==> config.mk <==
export PLATFORM = ihp-sg13g2
export DESIGN_NAME = seq_group_ctrl_flat
export DESIGN_NICKNAME = d
export VERILOG_FILES = /design/src/rtl/seq_ctrl_pkg.sv /design/src/rtl/seq_group_ctrl_if.sv /design/src/rtl/seq_group_shift.sv /design/src/rtl/seq_group_ctrl.sv /design/src/flat_wrapper.sv
export SDC_FILE = /design/constraint.sdc
export NUM_CORES = 1
export LEC_CHECK = 0
export ABC_AREA = 1
export BUFFER_PORTS_ARGS = -buffer_cell sg13g2_buf_2
export CORE_MARGIN = 20
export CORE_UTILIZATION = 55
export CTS_CLUSTER_DIAMETER = 80
export DETAILED_ROUTE_END_ITERATION = 16
export HOLD_SLACK_MARGIN = 0.08
export PLACE_DENSITY = 0.79
export SYNTH_ARGS = -nofsm -noshare
export SYNTH_HDL_FRONTEND = slang
export SYNTH_SLANG_ARGS = --single-unit
export TNS_END_PERCENT = 20
==> constraint.sdc <==
create_clock -name clk -period 1.9 [get_ports clk]
set_clock_uncertainty 0.2 [all_clocks]
set_input_delay 0.19 -clock clk [delete_from_list [all_inputs] [get_ports clk]]
set_output_delay 0.19 -clock clk [all_outputs]
set_load 0.01 [all_outputs]
==> src/rtl/seq_ctrl_pkg.sv <==
// Shared types and constants for the group-framed sequence detector controller.
package seq_ctrl_pkg;

  typedef enum logic {
    ST_IDLE = 1'b0,
    ST_RUN  = 1'b1
  } st_e;

  localparam logic [7:0] RST_PATTERN = 8'h1C;
  localparam int         RST_LEN     = 6;

  // Zero and out-of-range lengths both select the full group width.
  function automatic int clamp_len(input int len, input int max_len);
    if (len == 0 || len > max_len) return max_len;
    return len;
  endfunction

endpackage

==> src/rtl/seq_group_ctrl_if.sv <==
// Configuration, control, serial-data and status bundle for seq_group_ctrl.
// Inputs are sampled on the rising clock edge; no back-pressure exists, so a
// bit with data_valid=1 seen in RUN is always consumed on that edge.
interface seq_group_ctrl_if
  import seq_ctrl_pkg::*;
#(
  parameter int MAX_LEN = 8,
  parameter int CNT_W   = 8
);
  localparam int LEN_W = $clog2(MAX_LEN + 1);

  logic               cfg_we;
  logic [MAX_LEN-1:0] cfg_pattern;
  logic [LEN_W-1:0]   cfg_len;
  logic               start;
  logic               stop;
  logic               data_valid;
  logic               data;
  logic               busy;
  logic               match;
  logic               not_match;
  logic [CNT_W-1:0]   group_cnt;
  logic [CNT_W-1:0]   match_cnt;
  st_e                state_dbg;

  modport master (
    output cfg_we, cfg_pattern, cfg_len, start, stop, data_valid, data,
    input  busy, match, not_match, group_cnt, match_cnt, state_dbg
  );

  modport slave (
    input  cfg_we, cfg_pattern, cfg_len, start, stop, data_valid, data,
    output busy, match, not_match, group_cnt, match_cnt, state_dbg
  );
endinterface

==> src/rtl/seq_group_shift.sv <==
// Group assembly: shift register, bit counter and masked pattern comparator.
module seq_group_shift #(
  parameter int MAX_LEN = 8,
  parameter int LEN_W   = 4
) (
  input  logic               clk,
  input  logic               rst_n,
  input  logic               clear,
  input  logic               bit_en,
  input  logic               data,
  input  logic [LEN_W-1:0]   len,
  input  logic [MAX_LEN-1:0] pattern,
  output logic               group_done,
  output logic               group_eq
);
  logic [MAX_LEN-1:0] shift_q, shift_d, mask;
  logic [LEN_W-1:0]   bit_cnt;

  // The comparison uses the vector including the bit arriving this cycle.
  always_comb begin
    shift_d = shift_q;
    mask    = '0;
    for (int i = 0; i < MAX_LEN; i++) begin
      if (bit_cnt == LEN_W'(i)) shift_d[i] = data;
      if (i < int'(len))        mask[i]    = 1'b1;
    end
  end

  assign group_done = bit_en && (bit_cnt == len - LEN_W'(1));
  assign group_eq   = ~|((shift_d ^ pattern) & mask);

  always_ff @(posedge clk or negedge rst_n) begin
    if (!rst_n) begin
      shift_q <= '0;
      bit_cnt <= '0;
    end else if (clear) begin
      shift_q <= '0;
      bit_cnt <= '0;
    end else if (bit_en) begin
      shift_q <= shift_d;
      bit_cnt <= group_done ? '0 : bit_cnt + LEN_W'(1);
    end
  end
endmodule

==> src/rtl/seq_group_ctrl.sv <==
// Run sequencing, configuration, result pulses and optional statistics.
// Statistics counters are built only when SEQ_CTRL_CNT_EN is defined.
module seq_group_ctrl
  import seq_ctrl_pkg::*;
#(
  parameter int MAX_LEN = 8,
  parameter int CNT_W   = 8
) (
  input logic             clk,
  input logic             rst_n,
  seq_group_ctrl_if.slave bus
);
  localparam int LEN_W = $clog2(MAX_LEN + 1);
  localparam logic [MAX_LEN-1:0] RST_PAT = MAX_LEN'(RST_PATTERN);
  localparam logic [LEN_W-1:0]   RST_L   = LEN_W'(clamp_len(RST_LEN, MAX_LEN));

  st_e                state_q, state_d;
  logic               run_start;
  logic               bit_en;
  logic               group_done, group_eq;
  logic [MAX_LEN-1:0] pattern_q;
  logic [LEN_W-1:0]   len_q;
  logic               match_q, not_match_q;

  always_ff @(posedge clk or negedge rst_n) begin
    if (!rst_n) state_q <= ST_IDLE;
    else        state_q <= state_d;
  end

  always_comb begin
    state_d   = state_q;
    run_start = 1'b0;
    case (state_q)
      ST_IDLE: if (bus.start) begin
        state_d   = ST_RUN;
        run_start = 1'b1;
      end
      ST_RUN:  if (bus.stop) state_d = ST_IDLE;
      default: state_d = ST_IDLE;
    endcase
  end

  // A write in the start cycle lands before the first bit is accepted.
  always_ff @(posedge clk or negedge rst_n) begin
    if (!rst_n) begin
      pattern_q <= RST_PAT;
      len_q     <= RST_L;
    end else if (state_q == ST_IDLE && bus.cfg_we) begin
      pattern_q <= bus.cfg_pattern;
      len_q     <= LEN_W'(clamp_len(int'(bus.cfg_len), MAX_LEN));
    end
  end

  assign bit_en = (state_q == ST_RUN) && bus.data_valid;

  seq_group_shift #(.MAX_LEN(MAX_LEN), .LEN_W(LEN_W)) u_shift (
    .clk        (clk),
    .rst_n      (rst_n),
    .clear      (run_start),
    .bit_en     (bit_en),
    .data       (bus.data),
    .len        (len_q),
    .pattern    (pattern_q),
    .group_done (group_done),
    .group_eq   (group_eq)
  );

  always_ff @(posedge clk or negedge rst_n) begin
    if (!rst_n) begin
      match_q     <= 1'b0;
      not_match_q <= 1'b0;
    end else begin
      match_q     <= group_done && group_eq;
      not_match_q <= group_done && !group_eq;
    end
  end

`ifdef SEQ_CTRL_CNT_EN
  logic [CNT_W-1:0] group_cnt_q, match_cnt_q;

  always_ff @(posedge clk or negedge rst_n) begin
    if (!rst_n) begin
      group_cnt_q <= '0;
      match_cnt_q <= '0;
    end else if (run_start) begin
      group_cnt_q <= '0;
      match_cnt_q <= '0;
    end else if (group_done) begin
      if (group_cnt_q != '1)             group_cnt_q <= group_cnt_q + CNT_W'(1);
      if (group_eq && match_cnt_q != '1) match_cnt_q <= match_cnt_q + CNT_W'(1);
    end
  end

  assign bus.group_cnt = group_cnt_q;
  assign bus.match_cnt = match_cnt_q;
`else
  assign bus.group_cnt = '0;
  assign bus.match_cnt = '0;
`endif

  assign bus.busy      = (state_q == ST_RUN);
  assign bus.match     = match_q;
  assign bus.not_match = not_match_q;
  assign bus.state_dbg = state_q;
endmodule

==> src/flat_wrapper.sv <==
// flat-port wrapper written by rule: the top's interface ports become plain ports
module seq_group_ctrl_flat import seq_ctrl_pkg::*;
#(
  parameter int MAX_LEN = 8,
  parameter int CNT_W   = 8
)
  (clk, rst_n, bus_cfg_we, bus_cfg_pattern, bus_cfg_len, bus_start, bus_stop, bus_data_valid, bus_data, bus_busy, bus_match, bus_not_match, bus_group_cnt, bus_match_cnt, bus_state_dbg);
  seq_group_ctrl_if #(.MAX_LEN(MAX_LEN), .CNT_W(CNT_W)) bus_i ();
  input logic clk;
  input logic rst_n;
  input wire logic [$bits(bus_i.cfg_we)-1:0] bus_cfg_we;
  input wire logic [$bits(bus_i.cfg_pattern)-1:0] bus_cfg_pattern;
  input wire logic [$bits(bus_i.cfg_len)-1:0] bus_cfg_len;
  input wire logic [$bits(bus_i.start)-1:0] bus_start;
  input wire logic [$bits(bus_i.stop)-1:0] bus_stop;
  input wire logic [$bits(bus_i.data_valid)-1:0] bus_data_valid;
  input wire logic [$bits(bus_i.data)-1:0] bus_data;
  output wire logic [$bits(bus_i.busy)-1:0] bus_busy;
  output wire logic [$bits(bus_i.match)-1:0] bus_match;
  output wire logic [$bits(bus_i.not_match)-1:0] bus_not_match;
  output wire logic [$bits(bus_i.group_cnt)-1:0] bus_group_cnt;
  output wire logic [$bits(bus_i.match_cnt)-1:0] bus_match_cnt;
  output wire logic [$bits(bus_i.state_dbg)-1:0] bus_state_dbg;
  assign bus_i.cfg_we = bus_cfg_we;
  assign bus_i.cfg_pattern = bus_cfg_pattern;
  assign bus_i.cfg_len = bus_cfg_len;
  assign bus_i.start = bus_start;
  assign bus_i.stop = bus_stop;
  assign bus_i.data_valid = bus_data_valid;
  assign bus_i.data = bus_data;
  assign bus_busy = bus_i.busy;
  assign bus_match = bus_i.match;
  assign bus_not_match = bus_i.not_match;
  assign bus_group_cnt = bus_i.group_cnt;
  assign bus_match_cnt = bus_i.match_cnt;
  assign bus_state_dbg = bus_i.state_dbg;
  seq_group_ctrl #(.MAX_LEN(MAX_LEN), .CNT_W(CNT_W)) u_core (.clk(clk), .rst_n(rst_n), .bus(bus_i));
endmodule
==> summary.txt, run 1 <==
Run status
  • Status: complete, no violations

Floorplanning
  • N_taps: 0
  • Die ar.: roughly 13,000 sq um
  • Ports: 39
  • Die Y: around 110 um
  • Initial Utilization: about three fifths
  • Core footprint: about 5000 sq um
  • Die Wd: ~110 um
  • Rows: 18

STA
  • Worst-Margin Slew: around 230 ps
  • Setup violations, final: 0
  • Tcrit/Tclk final: 81.4%
  • Slew Viols, Final: 0
  • Setup TNS: 0 ps
  • Final Critical Period: ~1500 ps
  • Hold Vio Cnt, Final: 0
  • Fmax: around 650 MHz
  • Max-fanout violation count: 0
  • Slew margin rel.: 90.7%
  • RSZ-0062 raised after global routing: no

Setup path
  • Worst setup path category: primary input to flip-flop
  • Max stage delay on crit path: 370 ps
  • Kind of start point of the critical path: primary input
  • Crit path buffers/inverters: 5
  • Worst EP arrival: about 1400 ps
  • Worst-path fanout max: 7
  • Worst EP required: about 1800 ps
  • CP endpoint kind: flip-flop
  • Crit-path slowest cell: dlygate4sd3_1
  • CP top delay family: buffers and inverters
  • Worst path cell trace: dlygate4sd3_1 > buf_2 > nand2_1 > inv_2 > nor2_1 > inv_1 > buf_1 > o21ai_1

GRT
  • Grt ovf: 0
  • Vias in the first global route: between 1,500 and 2,000
  • First-pass GRT wire length: 9890 um
  • Largest net degree at the start of global routing: 9
  • Antenna violations before repair: 0
  • GRT Util Overall: under 10%

Placed design
  • Placed insts: between 200 and 300
  • Gpl congestion: 0.532
  • IO Port Bufs: 22
  • Area after DPL: 3210 sq um
  • DP Wirelength: approximately 4300 um

Logic synthesis
  • Multiplexer share of the synthesized area: roughly 1.2%
  • Synthesized area per cell: approximately 13 sq um
  • Yosys warnings: 1
  • XOR/XNOR Fraction of Synth Area: about 3.4%
  • Compound-Gate Fraction of Synth Area: 9.84%
  • Synthesized area: 2990 sq um
  • Distinct cells, synth: 23
  • Synthesized instance count: around 230
  • #FFs+latches synth: 27
  • Post-synthesis simple-gate area fraction: a little under a third
  • Sequential share of the synthesized area: 44.3%
  • Largest family of logic cells by synthesized area: simple AND/OR/NAND/NOR gates

Final layout
  • Area grow syn2layout: 20.4%
  • Antenna diode count: 0
  • Layout cell share with drive strength beyond 1: between 10% and 20%
  • Filler Cells Inserted: ~240
  • Commonest non-fill, non-tap cell in the layout: nand2_1
  • Layout Nets: 297
  • Design area: roughly 3600 sq um
  • Finished Layout Cells: about 280
  • Leading cell types in the layout, fill and taps excluded: 48 x nand2_1, 28 x inv_1, 27 x dfrbpq_1, 26 x nand3_1, 22 x buf_2

Power and ir drop
  • Total chip power: between 1.5 and 2 mW
  • Int Pwr: about 1.2 mW
  • Switch share: between 20% and 30%
  • Net Sw Power: roughly 450 uW
  • Combinational Power Share: 27.8%
  • Total leakage power: around 110 nW
  • Reg power frac: 58.9%
  • Pwr dens: about 450 nW/um^2
  • Peak VDD IR: around 0.014 V
  • Clk pwr share: between 10% and 20%

Drt
  • Routed WL per cell: 22.3 um
  • Wire length on Metal2: 3370 um
  • DR iter-0 viols: 68
  • WL final: slightly above 6000 um
  • Antenna Nets Post-Route: 0
  • Wire length on Metal3: between 2000 and 3000 um
  • Routed wl Metal4: around 260 um
  • Drc violations: 0
  • Detailed-route via count: between 1,500 and 2,000
  • Pre-antenna DRT Iters: 4
  • Vias/cell: approximately 5.6

CTS
  • Clock Tree Buf Depth: 2
  • Worst-path clk slew: roughly 50 ps
  • Post-CTS Setup Bufs: 0
  • Post-cts hold buffer count: 19
  • Skew-Pair Late Insertion Delay: around 200 ps
  • Num CTS Buffers: 5
  • Clock sink count: 27
  • H-tree depth: 2
  • Post-cts resize count: 0
  • Root buffer cell: buf_4
  • CTS tree: built

Hold path
  • Worst Hold Class: flip-flop to flip-flop

Flow run
  • Max Cap Violations: 0
[final cells by class]
type	instances	area, sq um	share of cell area, %
repair buffers	48	561	15.6
multi-input cells	151	1360	37.7
clock inverters	1	5.44	0.151
inverters	29	165	4.59
tie cells	16	116	3.23
flip-flops and latches	27	1320	36.8
clock buffers	5	72.6	2.02
[state kept, by name (all words and copies together) (netlist names)]
name / cells
u_core.bus.match: 1
u_core.u_shift.shift_q: 8
u_core.len_q: 4
u_core.u_shift.bit_cnt: 4
u_core.bus.not_match: 1
u_core.pattern_q: 8
u_core.bus.busy: 1
[power by group through the flow]
stage               clock, mW  combinational [mW]  sequential (mW)
global route            0.239               0.513            0.972
CTS                     0.222               0.444            0.962
finish                  0.217               0.455            0.964
floorplan                   0               0.320            0.955
detailed placement          0               0.410            0.972
global placement            0               0.404            0.969
[per-stage QoR]
stage                     hold slack (ps)  util [%]  setup WS (ps)
after detailed placement             82.9      64.2            485
after global routing                  116      72.0            245
after CTS                            81.5      72.0            377
after global placement               82.8      64.2            492
final                                 102      72.0            354
after floorplan                      63.8         -            670
[worst register-to-register path, delay by kind of cell, from the launching register on]
family / cells / stage delay (ps)
flops: 1 / 250
compound gates: 1 / 90
buf+inv: 1 / 170
simple gates: 8 / 620
[cell usage after synthesis (all sizes together)]
| cell type | number | share of area [%] |
|---|---|---|
| nand3b | 2 | 0.85 |
| o21ai | 20 | 6.1 |
| xnor2 | 7 | 3.4 |
| buf | 19 | 4.6 |
| dfrbpq | 27 | 44 |
| mux2 | 2 | 1.2 |
| nor2b | 2 | 0.73 |
| a21o | 1 | 0.43 |
| nor3 | 3 | 0.91 |
| and2 | 1 | 0.30 |
| nand2 | 54 | 14 |
| inv | 29 | 5.5 |
| a21oi | 11 | 3.3 |
| nor2 | 18 | 5.1 |
| nor4 | 1 | 0.36 |
| tielo | 1 | 0.24 |
| nand3 | 26 | 7.9 |
| nand2b | 3 | 0.91 |
[logic make-up after synthesis]
logic type,after synthesis
AO/OA/AOI/OAI,32
multiplexers,2
XOR/XNOR,7
other,1
flip-flops,27
AND/OR/NAND/NOR,110
buffers and inverters,48
[path summary, 6_finish.rpt]
kind	start	end	slack, ps	cells after the start
worst max register to register	u_core.u_shift.bit_cnt[3]	u_core.bus.match	450	10
worst min register to register	u_core.u_shift.shift_q[7]	u_core.u_shift.shift_q[7]	100	2
worst max-delay path	bus_data_valid	u_core.u_shift.shift_q[1]	350	8
min in group asynchronous	rst_n	u_core.pattern_q[0]	400	2
worst min-delay path	u_core.u_shift.shift_q[7]	u_core.u_shift.shift_q[7]	100	2
max in group asynchronous	rst_n	u_core.u_shift.shift_q[5]	790	3
[routing by layer]
layer / global-route usage (%) / part of all wire, % / up-vias
Metal3: 10.3 / 41 / 45
Metal5: 0 / 0 / -
Metal4: 0.417 / 4.2 / 0
Metal2: 18.7 / 55 / 690
Metal1: - / - / 819
Power figures use the tool's default switching activity.
==> run 2, diff against run 1 <==
- CORE_UTILIZATION: 55 -> 50
- PLACE_DENSITY: 0.79 -> 0.76
- clock period: 1.9 -> 1.4 ns (I/O delays scaled with it)
==> run 2 against run 1 <==
Register-to-register slack worse by 390 ps. Flip-flop and latch count unchanged. Design area up 8.6%. Sequential power up 35%. Global-route usage down 0.76 points. Routed wire length up 1.2%. Combinational power up 63%. Critical path type unchanged.
==> summary.txt, run 2 (synthesis results as in run 1) <==
GRT
  • Antenna violations before repair: 0 (unchanged)
  • Grt ovf: 0 (unchanged)
  • Largest net degree at the start of global routing: 9 (unchanged)
  • First-pass GRT wire length: 9650 um (was 9890 um)
  • GRT Util Overall: 6.32% (was 7.08%)
  • Vias in the first global route: 1,548 (was 1,572)

Drt
  • Uppermost layer routed: Metal4 (unchanged)
  • Wire length on Metal3: 2490 um (was 2550 um)
  • Antenna Nets Post-Route: 0 (unchanged)
  • Drc violations: 0 (unchanged)
  • Detailed-route via count: 1,617 (was 1,554)
  • Vias/cell: 5.28 (was 5.61)
  • Pre-antenna DRT Iters: 4 (unchanged)
  • DR iter-0 viols: 92 (was 68)
  • WL final: 6250 um (was 6180 um)
  • Routed WL per cell: 20.4 um (was 22.3 um)
  • Routed wl Metal4: 291 um (was 261 um)
  • Wire length on Metal2: 3470 um (was 3370 um)

STA
  • RSZ-0062 raised after global routing: yes (was no)
  • Setup TNS: 0 ps (unchanged)
  • Worst-Margin Slew: 245 ps (was 234 ps)
  • Final Critical Period: between 1000 and 1500 ps
  • Slew Viols, Final: 0 (unchanged)
  • Slew margin rel.: 90.2% (was 90.7%)
  • Fmax: 746 MHz
  • Max-fanout violation count: 0 (unchanged)
  • Tcrit/Tclk final: 95.7%
  • Setup violations, final: 0 (unchanged)
  • Hold Vio Cnt, Final: 0 (unchanged)

Final layout
  • Commonest non-fill, non-tap cell in the layout: nand2_1 (unchanged)
  • Biggest regs: u_core.pattern_q: 8 flops, u_core.u_shift.shift_q: 8 flops (unchanged)
  • Finished Layout Cells: 306 (was 277)
  • Leading cell types in the layout, fill and taps excluded: 43 x nand2_1, 28 x inv_1, 26 x nand3_1, 26 x buf_1, 25 x buf_2 (was 48 x nand2_1, 28 x inv_1, 27 x dfrbpq_1, 26 x nand3_1, 22 x buf_2)
  • Layout cell share with drive strength beyond 1: 19.6% (was 15.2%)
  • Area grow syn2layout: 30.7% (was 20.4%)
  • Filler Cells Inserted: 268 (was 238)
  • Layout Nets: 326 (was 297)
  • Antenna diode count: 0 (unchanged)
  • Register area: 1330 sq um (was 1320 sq um)
  • Design area: 3910 sq um (was 3600 sq um)
  • Area of the multi-input gates: 1380 sq um (was 1360 sq um)

Setup path
  • Kind of start point of the critical path: primary input (unchanged)
  • Worst EP required: 1260 ps (was 1770 ps)
  • Worst EP arrival: 1200 ps (was 1410 ps)
  • Crit-path slowest cell: dlygate4sd3_1 (unchanged)
  • Worst path cell trace: dlygate4sd3_1 > buf_2 > inv_1 > nand2_1 > dlygate4sd3_1 > o21ai_1 (was dlygate4sd3_1 > buf_2 > nand2_1 > inv_2 > nor2_1 > inv_1 > buf_1 > o21ai_1)
  • Worst-path fanout max: 3 (was 7)
  • Max stage delay on crit path: 410 ps (was 370 ps)
  • Worst setup path category: primary input to flip-flop (unchanged)
  • Top cell by count, worst path: dlygate4sd3_1
  • CP endpoint kind: flip-flop (unchanged)

Placed design
  • Gpl congestion: 0.528 (was 0.532)
  • DP Wirelength: 4460 um (was 4320 um)
  • Area after DPL: 3310 sq um (was 3210 sq um)
  • Placed insts: 264 (was 252)
  • IO Port Bufs: 22 (unchanged)

Power and ir drop
  • Switch share: 27.2% (was 27.3%)
  • Int Pwr: 1.70 mW (was 1.19 mW)
  • Net Sw Power: 635 uW (was 447 uW)
  • Peak VDD IR: 0.00720 V (was 0.0138 V)
  • Combinational Power Share: 31.8% (was 27.8%)
  • Pwr dens: 597 nW/um^2 (was 455 nW/um^2)
  • Total leakage power: 127 nW (was 109 nW)
  • Reg power frac: 55.7% (was 58.9%)
  • Clk pwr share: 12.5% (was 13.2%)

Floorplanning
  • Ports: 39 (unchanged)
  • Die ar.: 13,800 sq um (was 12,900 sq um)
  • Initial Utilization: 54.2% (was 59.8%)
  • Die Wd: 117 um (was 114 um)
  • N_taps: 0 (unchanged)
  • Rows: 19 (was 18)
  • Die Y: 117 um (was 114 um)
  • Core footprint: 5520 sq um (was 5000 sq um)

CTS
  • Skew-Pair Late Insertion Delay: 190 ps (was 200 ps)
  • Clock sink count: 27 (unchanged)
  • Root buffer cell: buf_4 (unchanged)
  • CTS tree: built (unchanged)
  • Worst-path clk slew: 50 ps (about the same)
  • H-tree depth: 2 (unchanged)
  • Num CTS Buffers: 5 (unchanged)
  • Clock Tree Buf Depth: 2 (unchanged)

Flow run
  • Max Cap Violations: 0 (unchanged)

Run status
  • Status: complete, no violations (unchanged)

Hold path
  • Worst Hold Class: primary input to flip-flop (was flip-flop to flip-flop)
## run 2: cell types whose count changed in the layout (fill, tap and decap cells not counted), sizes merged
cell and delta:
dlygate4sd3 +2, buf +27
## run 2: timing repair
item | in CTS | in global routing
hold buffers | 21 | 0
setup buffers | 2 | 13
endpoints found under the setup margin | 1 | 5
hold endpoints to repair | 19 | 0
pin swaps | 1 | 10
resized for setup | 1 | 13
## run 2: area by class of cell
type | count | area share [%]
Clock buffer | 5 | 1.86
Inverter | 29 | 4.23
Timing Repair Buffer | 77 | 21.5
Multi-Input combinational cell | 151 | 35.3
Tie cell | 16 | 2.97
Clock inverter | 1 | 0.139
Sequential cell | 27 | 34.0
## run 2: final timing paths
path | slack, ps | startpoint | endpoint | cells after the start
setup / recovery | 60 | bus_cfg_len[3] | u_core.len_q[0] | 6
hold / removal | 80 | bus_cfg_we | u_core.len_q[0] | 4
setup reg to reg | 60 | u_core.u_shift.bit_cnt[2] | u_core.bus.match | 10
hold reg to reg | 100 | u_core.pattern_q[2] | u_core.pattern_q[2] | 2
max in group asynchronous | 330 | rst_n | u_core.u_shift.shift_q[1] | 3
min in group asynchronous | 350 | rst_n | u_core.u_shift.shift_q[3] | 2
## run 2: power by group through the flow
stage / sequential [mW] / combinational [mW] / clock [mW]
2_1_floorplan: 1.30 / 0.435 / 0
3_3_place_gp: 1.31 / 0.584 / 0
3_5_place_dp: 1.31 / 0.595 / 0
4_1_cts: 1.30 / 0.667 / 0.297
5_1_grt: 1.31 / 0.817 / 0.318
6_report: 1.30 / 0.741 / 0.291
## run 2: critical path, delay by kind of cell
family	cells	cell delay [ps]
simple gates	1	70
compound gates	1	100
buf+inv	4	890
## run 2: per-layer routing
| metal | up-vias | global-route usage [%] |
|---|---|---|
| Metal5 | - | 0 |
| Metal1 | 872 | - |
| Metal3 | 66 | 9.23 |
| Metal2 | 679 | 16.8 |
| Metal4 | 0 | 0.205 |
## run 2: per-stage QoR
stage	power (mW)	hold slack, ps	util (%)	worst slack [ps]
after floorplan	1.73	13.8	-	170
after global placement	1.89	78.2	60.1	30.6
after CTS	2.26	83.9	68.3	12.4
final	2.33	82.4	70.8	59.7
after global routing	2.45	100	70.8	-13.7
after detailed placement	1.90	76.3	60.1	20.4
